--- src/rtl/alu_seq_unit.sv ---
// Request/response ALU with single-cycle add/sub/logic/compare ops and a
// shift-and-add multiply that takes one cycle per operand bit.
module alu_seq_unit #(
  parameter int unsigned WIDTH  = 32,
  parameter bit          MUL_EN = 1'b1
) (
  input  logic             clk,
  input  logic             reset,
  input  logic             in_valid,
  output logic             in_ready,
  input  logic [1:0]       alu_op,
  input  logic [5:0]       funct,
  input  logic [WIDTH-1:0] a,
  input  logic [WIDTH-1:0] b,
  output logic             out_valid,
  input  logic             out_ready,
  output logic [WIDTH-1:0] result,
  output logic             zero,
  output logic             ovf,
  output logic             illegal,
  output logic             busy
);

  localparam int unsigned CntW = $clog2(WIDTH + 1);

  typedef enum logic [1:0] {StIdle, StMul, StDone} state_e;
  typedef enum logic [2:0] {OpAdd, OpSub, OpAnd, OpOr, OpNor, OpSlt, OpSltu, OpMul} op_e;

  state_e           state_q, state_d;
  logic [WIDTH-1:0] mcand_q, mcand_d, mplier_q, mplier_d, acc_q, acc_d;
  logic [CntW-1:0]  cnt_q, cnt_d;
  logic [WIDTH-1:0] result_q, result_d;
  logic             zero_q, zero_d, ovf_q, ovf_d, illegal_q, illegal_d;

  op_e              op;
  logic             legal, is_mul, accept, last_bit;
  logic [WIDTH-1:0] sum, diff, alu_res, acc_step;
  logic             alu_ovf;

  // Decode
  always_comb begin
    op    = OpAdd;
    legal = 1'b1;
    unique case (alu_op)
      2'b00: op = OpAdd;
      2'b01: op = OpSub;
      2'b10: begin
        case (funct)
          6'b100000: op = OpAdd;
          6'b100010: op = OpSub;
          6'b100100: op = OpAnd;
          6'b100101: op = OpOr;
          6'b100111: op = OpNor;
          6'b101010: op = OpSlt;
          6'b101011: op = OpSltu;
          6'b011000: begin
            op    = OpMul;
            legal = MUL_EN;
          end
          default: legal = 1'b0;
        endcase
      end
      2'b11: legal = 1'b0;
    endcase
  end

  assign is_mul   = legal && (op == OpMul);
  assign accept   = in_valid && (state_q == StIdle);
  assign last_bit = (cnt_q == CntW'(1));
  assign sum      = a + b;
  assign diff     = a - b;
  assign acc_step = acc_q + (mplier_q[0] ? mcand_q : '0);

  // Single-cycle datapath
  always_comb begin
    alu_res = '0;
    alu_ovf = 1'b0;
    case (op)
      OpAdd: begin
        alu_res = sum;
        alu_ovf = (a[WIDTH-1] == b[WIDTH-1]) && (sum[WIDTH-1] != a[WIDTH-1]);
      end
      OpSub: begin
        alu_res = diff;
        alu_ovf = (a[WIDTH-1] != b[WIDTH-1]) && (diff[WIDTH-1] != a[WIDTH-1]);
      end
      OpAnd:   alu_res = a & b;
      OpOr:    alu_res = a | b;
      OpNor:   alu_res = ~(a | b);
      OpSlt:   alu_res[0] = $signed(a) < $signed(b);
      OpSltu:  alu_res[0] = a < b;
      default: alu_res = '0;
    endcase
  end

  // State register
  always_ff @(posedge clk or posedge reset) begin
    if (reset) state_q <= StIdle;
    else       state_q <= state_d;
  end

  // Next state
  always_comb begin
    state_d = state_q;
    unique case (state_q)
      StIdle: if (in_valid) state_d = is_mul ? StMul : StDone;
      StMul:  if (last_bit) state_d = StDone;
      StDone: if (out_ready) state_d = StIdle;
      default: state_d = StIdle;
    endcase
  end

  // Outputs
  always_comb begin
    in_ready  = (state_q == StIdle);
    out_valid = (state_q == StDone);
    busy      = (state_q != StIdle);
    result    = result_q;
    zero      = zero_q;
    ovf       = ovf_q;
    illegal   = illegal_q;
  end

  // Datapath next values; results only change on accept or the final multiply bit
  always_comb begin
    mcand_d   = mcand_q;
    mplier_d  = mplier_q;
    acc_d     = acc_q;
    cnt_d     = cnt_q;
    result_d  = result_q;
    zero_d    = zero_q;
    ovf_d     = ovf_q;
    illegal_d = illegal_q;
    if (accept) begin
      if (is_mul) begin
        mcand_d  = a;
        mplier_d = b;
        acc_d    = '0;
        cnt_d    = CntW'(WIDTH);
      end else begin
        result_d  = legal ? alu_res : '0;
        zero_d    = legal ? (alu_res == '0) : 1'b1;
        ovf_d     = legal && alu_ovf;
        illegal_d = !legal;
      end
    end else if (state_q == StMul) begin
      acc_d    = acc_step;
      mcand_d  = mcand_q << 1;
      mplier_d = mplier_q >> 1;
      cnt_d    = cnt_q - CntW'(1);
      if (last_bit) begin
        result_d  = acc_step;
        zero_d    = (acc_step == '0);
        ovf_d     = 1'b0;
        illegal_d = 1'b0;
      end
    end
  end

  always_ff @(posedge clk or posedge reset) begin
    if (reset) begin
      mcand_q   <= '0;
      mplier_q  <= '0;
      acc_q     <= '0;
      cnt_q     <= '0;
      result_q  <= '0;
      zero_q    <= 1'b0;
      ovf_q     <= 1'b0;
      illegal_q <= 1'b0;
    end else begin
      mcand_q   <= mcand_d;
      mplier_q  <= mplier_d;
      acc_q     <= acc_d;
      cnt_q     <= cnt_d;
      result_q  <= result_d;
      zero_q    <= zero_d;
      ovf_q     <= ovf_d;
      illegal_q <= illegal_d;
    end
  end

endmodule

--- config.mk ---
export PLATFORM = ihp-sg13g2
export DESIGN_NAME = alu_seq_unit
export DESIGN_NICKNAME = d
export VERILOG_FILES = /design/src/rtl/alu_seq_unit.sv
export SDC_FILE = /design/constraint.sdc
export NUM_CORES = 1
export LEC_CHECK = 0
export ABC_CLOCK_PERIOD_IN_PS = 6620
export BUFFER_PORTS_ARGS = -buffer_cell sg13g2_buf_2
export CAP_MARGIN = 20
export CORE_ASPECT_RATIO = 0.6
export CORE_MARGIN = 22
export CORE_UTILIZATION = 40
export DETAILED_ROUTE_END_ITERATION = 8
export GPL_TIMING_DRIVEN = 0
export PLACE_DENSITY_LB_ADDON = 0.25
export SETUP_SLACK_MARGIN = 0.4
export SLEW_MARGIN = 0
export SYNTH_ARGS = -nofsm -noshare
export SYNTH_HDL_FRONTEND = slang
export SYNTH_SLANG_ARGS = --single-unit
--- constraint.sdc ---
create_clock -name clk -period 6.62 [get_ports clk]
set_clock_uncertainty 0.2 [all_clocks]
set_input_delay 0.993 -clock clk [delete_from_list [all_inputs] [get_ports clk]]
set_output_delay 0.993 -clock clk [all_outputs]
set_load 0.02 [all_outputs]
==> results.toml, run 1 <==
[clocking]
cts_root_buf = "buf_16"
cts_made_buffers = 49
path_clk_slew_ps = 20
insertion_delay_ps = 300
cts_buffer_depth = 3
htreeDepth = 5
postCtsResizedCells = 0
hold_buffers = 0
cts_setup_buffers = 0
clock_sinks = 139
cts_tree = "built"

[sta]
clock.fmax_mhz = 171
worstMarginPinSlew_ps = 415
slew_viol_final = 0
relSlewSlack_pct = 83.5
setup_violations = 0
fin_setup_tns_ps = 0
post-route-period-util_pct = 88.6
holdWs_ps = 82.3
finalHoldViolCount = 0
drv_fanout = 1
rsz0062_at_grt = "no"
finalCriticalPeriod_ps = 5860

[power_and_ir_drop]
p_per_area_mw_per_mm2 = 113
vdd_drop_max_mv = 3.73
leakage_nw = 2150

[global_route]
grt_pass1_vias = 15151
antenna_found_initial = 0
track_usage_pct = 11.3
grt_pass1_wl_um = 111000
grt_max_degree = 17
overflow = 0

[final_layout]
post-route-util_pct = 46.9
nets = 2414
area_growth_pct = 15.5
mostFrequentLayoutCells = "374 x buf_1, 290 x o21ai_1, 263 x nand2_1, 205 x nor2_1, 178 x a21oi_1"
n_antenna_cell = 0
drive_gt1_share_pct = 6.56
layout_commonest_cell = "buf_1"

[setup_path]
arrival_ps = 5810
crit_path_frequent_cell = "buf_1"
max_stage_delay_ps = 240
criticalPathCategory = "primary input to flop"
crit_fanout = 8
slowest_stage = "buf_1"
crit_required_ps = 6570
cp-end-kind = "flop"
worstSetupStartpointType = "primary input"

[die]
tap_cells = 0
die_w_um = 364
placement_rows = 50
die_height_um = 236
ioPinCount = 114
core_mm2 = 0.0604
initial_core_util_pct = 40.6
die_area_mm2 = 0.0858

[detailed_routing]
first_pass_iters = 5
first_iter_violations = 860
wl_per_cell_um = 32.2
num_vias = 15506
drc = 0
routed_via_density = 6.61
ant_nets = 0
wl_um = 75600

[yosys]
synth-warning-count = 1
synth_nets = 2167
seq_area_frac_synth_pct = 27.8
syn-cell-area_mm2 = 0.0245
synth_cells = 2091
synth_comb_area_leader = "simple AND/OR/NAND/NOR gates"
yosys.area_share.simple_pct = 28.5
synth-seq-cells = 139
syn_avg_cell_area_um2 = 11.7
synth-xor-area-share_pct = 7.22
synthMuxAreaShare_pct = 1.11
yosys.cell_types.count = 33
synth_compound_area_share_pct = 24.3

[run]
cap_violations = 0

[placement]
dp_hpwl_um = 62800
place_congestion = 0.516
port_buffers = 54

[status]
violations = "fanout limit"
status = "finished, violations left"

[worst_hold_path]
hp-class = "flop to flop"
-- kinds of logic (layout without fill, tap and decap cells) --
logic type | Yosys count | after routing
AND/OR/NAND/NOR | 830 | 830
AO/OA/AOI/OAI | 610 | 610
buffers and inverters | 375 | 631
flip-flops | 139 | 139
XOR/XNOR | 122 | 122
multiplexers | 15 | 15
-- through the flow --
stage	setup slack [ps]	instances	power, mW	cell area (µm²)
3_3_place_gp	1080	2145	1.69	25000
3_5_place_dp	318	2287	1.72	26100
4_1_cts	622	2347	3.19	28300
2_1_floorplan	2340	2091	1.53	24500
5_1_grt	478	2347	3.29	28300
6_report	758	2347	3.19	28300
-- power breakdown --
group | internal [mW] | switching [mW]
Clock | 1.08 | 0.395
Combinational | 0.186 | 0.350
Sequential | 1.17 | 0.0179
-- Yosys cell counts (all sizes together) --
| cell | count | area [µm²] |
|---|---|---|
| a21o | 21 | 267 |
| a21oi | 183 | 1690 |
| a221oi | 30 | 435 |
| a22oi | 86 | 933 |
| and2 | 60 | 544 |
| and3 | 15 | 191 |
| and4 | 7 | 102 |
| buf | 274 | 2190 |
| dfrbpq | 139 | 6810 |
| inv | 101 | 550 |
| mux2 | 15 | 272 |
| nand2 | 264 | 1920 |
| nand2b | 29 | 263 |
| nand3 | 90 | 816 |
| nand3b | 10 | 127 |
| nand4 | 19 | 207 |
| nor2 | 205 | 1490 |
| nor2b | 26 | 236 |
| nor3 | 37 | 350 |
| nor4 | 18 | 196 |
| o21ai | 290 | 2630 |
| or2 | 28 | 254 |
| or3 | 15 | 191 |
| or4 | 7 | 103 |
| xnor2 | 74 | 1070 |
| xor2 | 48 | 697 |
-- routing by layer --
layer / global-route usage [%] / vias up / part of all wire [%] / routed length [µm]
Metal2: 23.0 / 7276 / 42 / 31400
Metal1: - / 7643 / - / -
Metal5: 0.166 / - / 0.58 / 442
Metal4: 0.0454 / 26 / 4.1 / 3100
Metal3: 22.0 / 561 / 54 / 40600
-- final timing paths --
check	depth (start not counted)	slack (ps)	from	end
worst max-delay path	29	760	funct[2]	mcand_q[23]$_DFFE_PP0P_
worst min-delay path	2	80	mplier_q[13]$_DFFE_PP0P_	mplier_q[13]$_DFFE_PP0P_
worst max register to register	23	1130	mplier_q[0]$_DFFE_PP0P_	zero$_DFFE_PP0P_
worst min register to register	2	80	mplier_q[13]$_DFFE_PP0P_	mplier_q[13]$_DFFE_PP0P_
max in group asynchronous	6	4390	reset	result[13]$_DFFE_PP0P_
min in group asynchronous	3	1030	reset	result[1]$_DFFE_PP0P_
-- area by class of cell --
| class | count | area, µm² |
|---|---|---|
| repair buffers | 196 | 1530 |
| flip-flops and latches | 139 | 6810 |
| fillers | 3769 | 32100 |
| inverters | 101 | 550 |
| plain buffers | 274 | 2190 |
| multi-input cells | 1577 | 15000 |
| clock inverters | 11 | 59.9 |
| clock buffers | 49 | 2220 |
-- worst max-delay path: cells and delay by family --
family | cells | cell delay (ps)
compound gates | 3 | 320
buf+inv | 23 | 3960
simple gates | 3 | 520
-- sequential cells by signal (all words and copies together), names as in the netlist --
name      cells
mcand_q      32
state_q       2
cnt_q         6
ovf           1
zero          1
result       32
acc_q        32
mplier_q     32
illegal       1
No activity file was read; power rests on OpenSTA's default activity.
==> run 2: changes to the inputs <==
--- a/config.mk
+++ b/config.mk
@@ -13,7 +13,6 @@
 export CORE_UTILIZATION = 40
 export DETAILED_ROUTE_END_ITERATION = 8
 export GPL_TIMING_DRIVEN = 0
-export PLACE_DENSITY_LB_ADDON = 0.25
 export SETUP_SLACK_MARGIN = 0.4
 export SLEW_MARGIN = 0
 export SYNTH_ARGS = -nofsm -noshare
==> run 2 against run 1 <==
Effect of this change:
- the run still ends with fanout limit unresolved
- largest power group unchanged
- critical endpoint is now mcand_q[31]$_DFFE_PP0P_
- critical path depth did not move
- sequential share of layout area is essentially flat
- combinational power hardly changed
- total power hardly changed
- cell area barely moved
- global-route usage up 0.053 points
- wire length increased by 0.13%
- first-iteration DRC count rose by 19%
- register-to-register slack gained 340 ps
- maximum frequency is essentially flat
- count of clock-buffer cells in the layout stayed put
- utilization hardly changed
==> results.toml, run 2 (synthesis results as in run 1) <==
[clocking]
htreeDepth = 5
path_clk_slew_ps = 20
clock_sinks = 139
insertion_delay_ps = 300
cts_tree = "built"
cts_root_buf = "buf_16"
hold_buffers = 0
cts_setup_buffers = 0
cts_made_buffers = 49
postCtsResizedCells = 0
cts_buffer_depth = 3

[worst_hold_path]
hp-class = "flop to flop"
worstHoldPathCells = 2

[run]
cap_violations = 0

[placement]
dp_hpwl_um = 62600
place_congestion = 0.510
port_buffers = 54

[sta]
holdWs_ps = 82.1
finalCriticalPeriod_ps = 5860
worstMarginPinSlew_ps = 372
drv_fanout = 1
clock.fmax_mhz = 171
fin_setup_tns_ps = 0
rsz0062_at_grt = "no"
slew_viol_final = 0
relSlewSlack_pct = 85.1
setup_violations = 0
post-route-period-util_pct = 88.6
finalHoldViolCount = 0

[detailed_routing]
ant_nets = 0
dr_wl_metal4_um = 3820
first_pass_iters = 5
highest_layer = "Metal5"
wl_um = 75700
wl_per_cell_um = 32.3
num_vias = 15522
wl_metal2_um = 31100
routed-wl-metal3_um = 40200
first_iter_violations = 1023
drc = 0
routed_via_density = 6.61

[die]
die_w_um = 364
initial_core_util_pct = 40.6
ioPinCount = 114
tap_cells = 0
placement_rows = 50
die_area_mm2 = 0.0858
die_height_um = 236
core_mm2 = 0.0604

[status]
violations = "fanout limit"
status = "finished, violations left"

[power_and_ir_drop]
p_sw_mw = 0.764
vdd_drop_max_mv = 4.01
p_per_area_mw_per_mm2 = 113
leakage_nw = 2150
power_frac_clock_pct = 46.1
pwr-share-seq_pct = 37.1
combPwrFrac_pct = 16.8
switching_share_pct = 23.9
internal_power_mw = 2.43

[setup_path]
arrival_ps = 5820
path_depth = 29
criticalPathCategory = "primary input to flop"
cp-end-kind = "flop"
crit_required_ps = 6580
slowest_stage = "buf_1"
path_delay_family = "buffers and inverters"
ff2ff_path_depth = 24
worst-path-buf-inv = 23
crit_path_frequent_cell = "buf_1"
crit_fanout = 8
worstSetupStartpointType = "primary input"
max_stage_delay_ps = 250

[final_layout]
n_antenna_cell = 0
drive_gt1_share_pct = 6.52
layout_commonest_cell = "buf_1"
mostFrequentLayoutCells = "375 x buf_1, 290 x o21ai_1, 263 x nand2_1, 205 x nor2_1, 178 x a21oi_1"
area_growth_pct = 15.5
post-route-util_pct = 46.9
nets = 2414
nFillCells = 3763

[global_route]
grt_max_degree = 17
grt_pass1_vias = 15377
overflow = 0
track_usage_pct = 11.4
grt_pass1_wl_um = 112000
antenna_found_initial = 0
[run 2: per-layer routing]
metal	global-route usage, %	up-vias
Metal5	0.162	-
Metal4	0.504	33
Metal3	22.1	678
Metal2	22.7	7165
Metal1	-	7646
[run 2: worst register-to-register path, stage by stage (launching register included)]
cell and delay, ps:
dfrbpq_1 180, buf_1 140, buf_1 240, buf_1 150, buf_1 160, buf_1 120, buf_1 180, buf_1 180
buf_1 260, buf_1 210, buf_1 250, buf_1 170, buf_1 260, nand2_1 120, xnor2_1 190, nand4_1 140
nor3_1 230, nand3_1 130, nor4_1 270, nand4_1 250, nor4_1 240, nand4_1 320, nor4_1 160, and4_1 200
or3_1 90
[run 2: final timing paths]
kind                                          start                  endpoint  slack [ps]
setup / recovery                           funct[2]   mcand_q[31]$_DFFE_PP0P_         760
hold / removal             mplier_q[17]$_DFFE_PP0P_  mplier_q[17]$_DFFE_PP0P_          80
setup reg to reg            mplier_q[0]$_DFFE_PP0P_          zero$_DFFE_PP0P_        1470
hold reg to reg            mplier_q[17]$_DFFE_PP0P_  mplier_q[17]$_DFFE_PP0P_          80
max in group asynchronous                     reset      acc_q[5]$_DFFE_PP0P_        4480
min in group asynchronous                     reset    result[25]$_DFFE_PP0P_        1150
[run 2: area by class of cell]
| type | count | area [µm²] | area share, % |
|---|---|---|---|
| multi-input combinational | 1577 | 15000 | 52.9 |
| clock buffer | 49 | 2220 | 7.84 |
| timing repair buffer | 196 | 1520 | 5.38 |
| inverter | 101 | 550 | 1.94 |
| buffer | 274 | 2190 | 7.74 |
| sequential | 139 | 6810 | 24.0 |
| clock inverter | 11 | 59.9 | 0.211 |
[run 2: metrics by stage]
stage          total power [mW]  std cells  instance area [µm²]  setup slack [ps]
3_5_place_dp               1.72       2287                26100               386
3_3_place_gp               1.69       2145                25000              1070
4_1_cts                    3.18       2347                28300               683
6_report                   3.19       2347                28300               757
5_1_grt                    3.29       2347                28300               442
2_1_floorplan              1.53       2091                24500              2340
[run 2: power groups by stage]
stage | logic (mW) | clock network (mW) | registers, mW
2_1_floorplan | 0.312 | 0 | 1.22
3_3_place_gp | 0.491 | 0 | 1.20
3_5_place_dp | 0.527 | 0 | 1.19
4_1_cts | 0.531 | 1.47 | 1.18
5_1_grt | 0.587 | 1.51 | 1.19
6_report | 0.537 | 1.47 | 1.18
==> run 3: changes to the inputs <==
--- a/config.mk
+++ b/config.mk
@@ -5,7 +5,7 @@
 export SDC_FILE = /design/constraint.sdc
 export NUM_CORES = 1
 export LEC_CHECK = 0
-export ABC_CLOCK_PERIOD_IN_PS = 6620
+export ABC_CLOCK_PERIOD_IN_PS = 7200
 export BUFFER_PORTS_ARGS = -buffer_cell sg13g2_buf_2
 export CAP_MARGIN = 20
 export CORE_ASPECT_RATIO = 0.6
==> constraint.sdc (replaced) <==
create_clock -name clk -period 7.2 [get_ports clk]
set_clock_uncertainty 0.2 [all_clocks]
set_input_delay 1.08 -clock clk [delete_from_list [all_inputs] [get_ports clk]]
set_output_delay 1.08 -clock clk [all_outputs]
set_load 0.02 [all_outputs]
==> run 3 against run 2 <==
Effect of this change:
- the flow still finishes with violations (fanout limit)
- global-route usage unchanged
- final cell count unchanged
- clock power down 7%
- sequential power down 8%
- first-iteration DRC count down 0.20%
- flip-flop and latch count unchanged
- setup slack better by 310 ps
- utilization about the same
- critical endpoint unchanged
- largest power group unchanged
- highest routed layer unchanged
==> results.toml, run 3 (synthesis results as in run 1) <==
[status]
violations = "fanout limit"
status = "finished, violations left"

[detailed_routing]
wl_per_cell_um = 32.3
ant_nets = 0
first_iter_violations = 1021
highest_layer = "Metal5"
routed_via_density = 6.63
routed-wl-metal3_um = 40100
dr_wl_metal4_um = 3770
num_vias = 15567
wl_metal2_um = 31200
first_pass_iters = 5
drc = 0
wl_um = 75700

[global_route]
grt_pass1_wl_um = 112000
grt_pass1_vias = 15377
overflow = 0
track_usage_pct = 11.4
grt_max_degree = 17
antenna_found_initial = 0

[final_layout]
area_growth_pct = 15.5
n_antenna_cell = 0
drive_gt1_share_pct = 6.43
mostFrequentLayoutCells = "377 x buf_1, 290 x o21ai_1, 263 x nand2_1, 205 x nor2_1, 178 x a21oi_1"
nFillCells = 3763
post-route-util_pct = 46.9
nets = 2414
layout_commonest_cell = "buf_1"

[sta]
fin_setup_tns_ps = 0
relSlewSlack_pct = 83.1
clock.fmax_mhz = 163
setup_violations = 0
worstMarginPinSlew_ps = 423
final.setup.worst_slack_ps = 1070
drv_fanout = 1
slew_viol_final = 0
rsz0062_at_grt = "no"
post-route-period-util_pct = 85.1
finalHoldViolCount = 0
finalCriticalPeriod_ps = 6130

[clocking]
cts_made_buffers = 49
hold_buffers = 0
cts_buffer_depth = 3
postCtsResizedCells = 0
cts_setup_buffers = 0
cts_tree = "built"
clock_sinks = 139
htreeDepth = 5
path_clk_slew_ps = 20
cts_root_buf = "buf_16"
insertion_delay_ps = 300

[power_and_ir_drop]
p_per_area_mw_per_mm2 = 104
switching_share_pct = 23.9
leakage_nw = 2150
combPwrFrac_pct = 16.8
internal_power_mw = 2.23
p_sw_mw = 0.703
pwr-share-seq_pct = 37.0
power_frac_clock_pct = 46.1
vdd_drop_max_mv = 3.68

[die]
die_height_um = 236
die_w_um = 364
tap_cells = 0
ioPinCount = 114
placement_rows = 50
die_area_mm2 = 0.0858
initial_core_util_pct = 40.6
core_mm2 = 0.0604

[worst_hold_path]
hp-class = "flop to flop"

[placement]
dp_slack_ps = 879
port_buffers = 54
dp_hpwl_um = 62600
place_congestion = 0.510

[setup_path]
crit_fanout = 8
arrival_ps = 6090
cp-end-kind = "flop"
crit_path_frequent_cell = "buf_1"
worstSetupStartpointType = "primary input"
max_stage_delay_ps = 270
slowest_stage = "buf_1"
criticalPathCategory = "primary input to flop"
crit_required_ps = 7160

[run]
cap_violations = 0
run 3: cell count changes in the layout (fill, tap and decap cells not counted):
| cell | before | now |
|---|---|---|
| buf_1 | 375 | 377 |
| buf_2 | 77 | 75 |
run 3: routing by layer:
metal	track usage, %	up-vias
Metal1	-	7646
Metal2	22.7	7190
Metal3	22.1	693
Metal4	0.504	38
Metal5	0.162	-
run 3: power groups by stage:
stage	Sequential (mW)	Combinational, mW	Clock [mW]
6_report	1.09	0.494	1.36
5_1_grt	1.09	0.540	1.39
4_1_cts	1.09	0.489	1.35
3_5_place_dp	1.09	0.485	0
3_3_place_gp	1.10	0.452	0
2_1_floorplan	1.12	0.287	0
run 3: cell type report:
type	instances	area (µm²)	area share, %
repair buffers	196	1520	5.36
plain buffers	274	2190	7.74
clock inverters	11	59.9	0.211
flip-flops and latches	139	6810	24.0
inverters	101	550	1.94
multi-input cells	1577	15000	52.9
clock buffers	49	2220	7.84
run 3: worst paths after layout:
path | to | cells past startpoint | slack [ps] | start
min in group asynchronous | result[25]$_DFFE_PP0P_ | 4 | 1230 | reset
setup reg to reg | zero$_DFFE_PP0P_ | 24 | 2050 | mplier_q[0]$_DFFE_PP0P_
hold reg to reg | mplier_q[17]$_DFFE_PP0P_ | 2 | 80 | mplier_q[17]$_DFFE_PP0P_
max in group asynchronous | acc_q[5]$_DFFE_PP0P_ | 6 | 4970 | reset
hold / removal | mplier_q[17]$_DFFE_PP0P_ | 2 | 80 | mplier_q[17]$_DFFE_PP0P_
setup / recovery | mcand_q[31]$_DFFE_PP0P_ | 29 | 1070 | funct[2]
run 3: metrics by stage:
step / std cells / instance area [µm²] / power [mW] / hold WS [ps]
after floorplan: 2091 / 24500 / 1.41 / 61.6
after global placement: 2145 / 25000 / 1.56 / 72.5
after detailed placement: 2287 / 26100 / 1.58 / 77.7
after CTS: 2347 / 28300 / 2.93 / 83.3
after global routing: 2347 / 28300 / 3.02 / 94.8
final: 2347 / 28300 / 2.94 / 82.1
run 3: worst max-delay path, delay by kind of cell:
kind | cells | cell delay [ps]
and+or+nand+nor | 3 | 510
AOI/OAI and AO/OA | 3 | 340
buffers and inverters | 23 | 4130
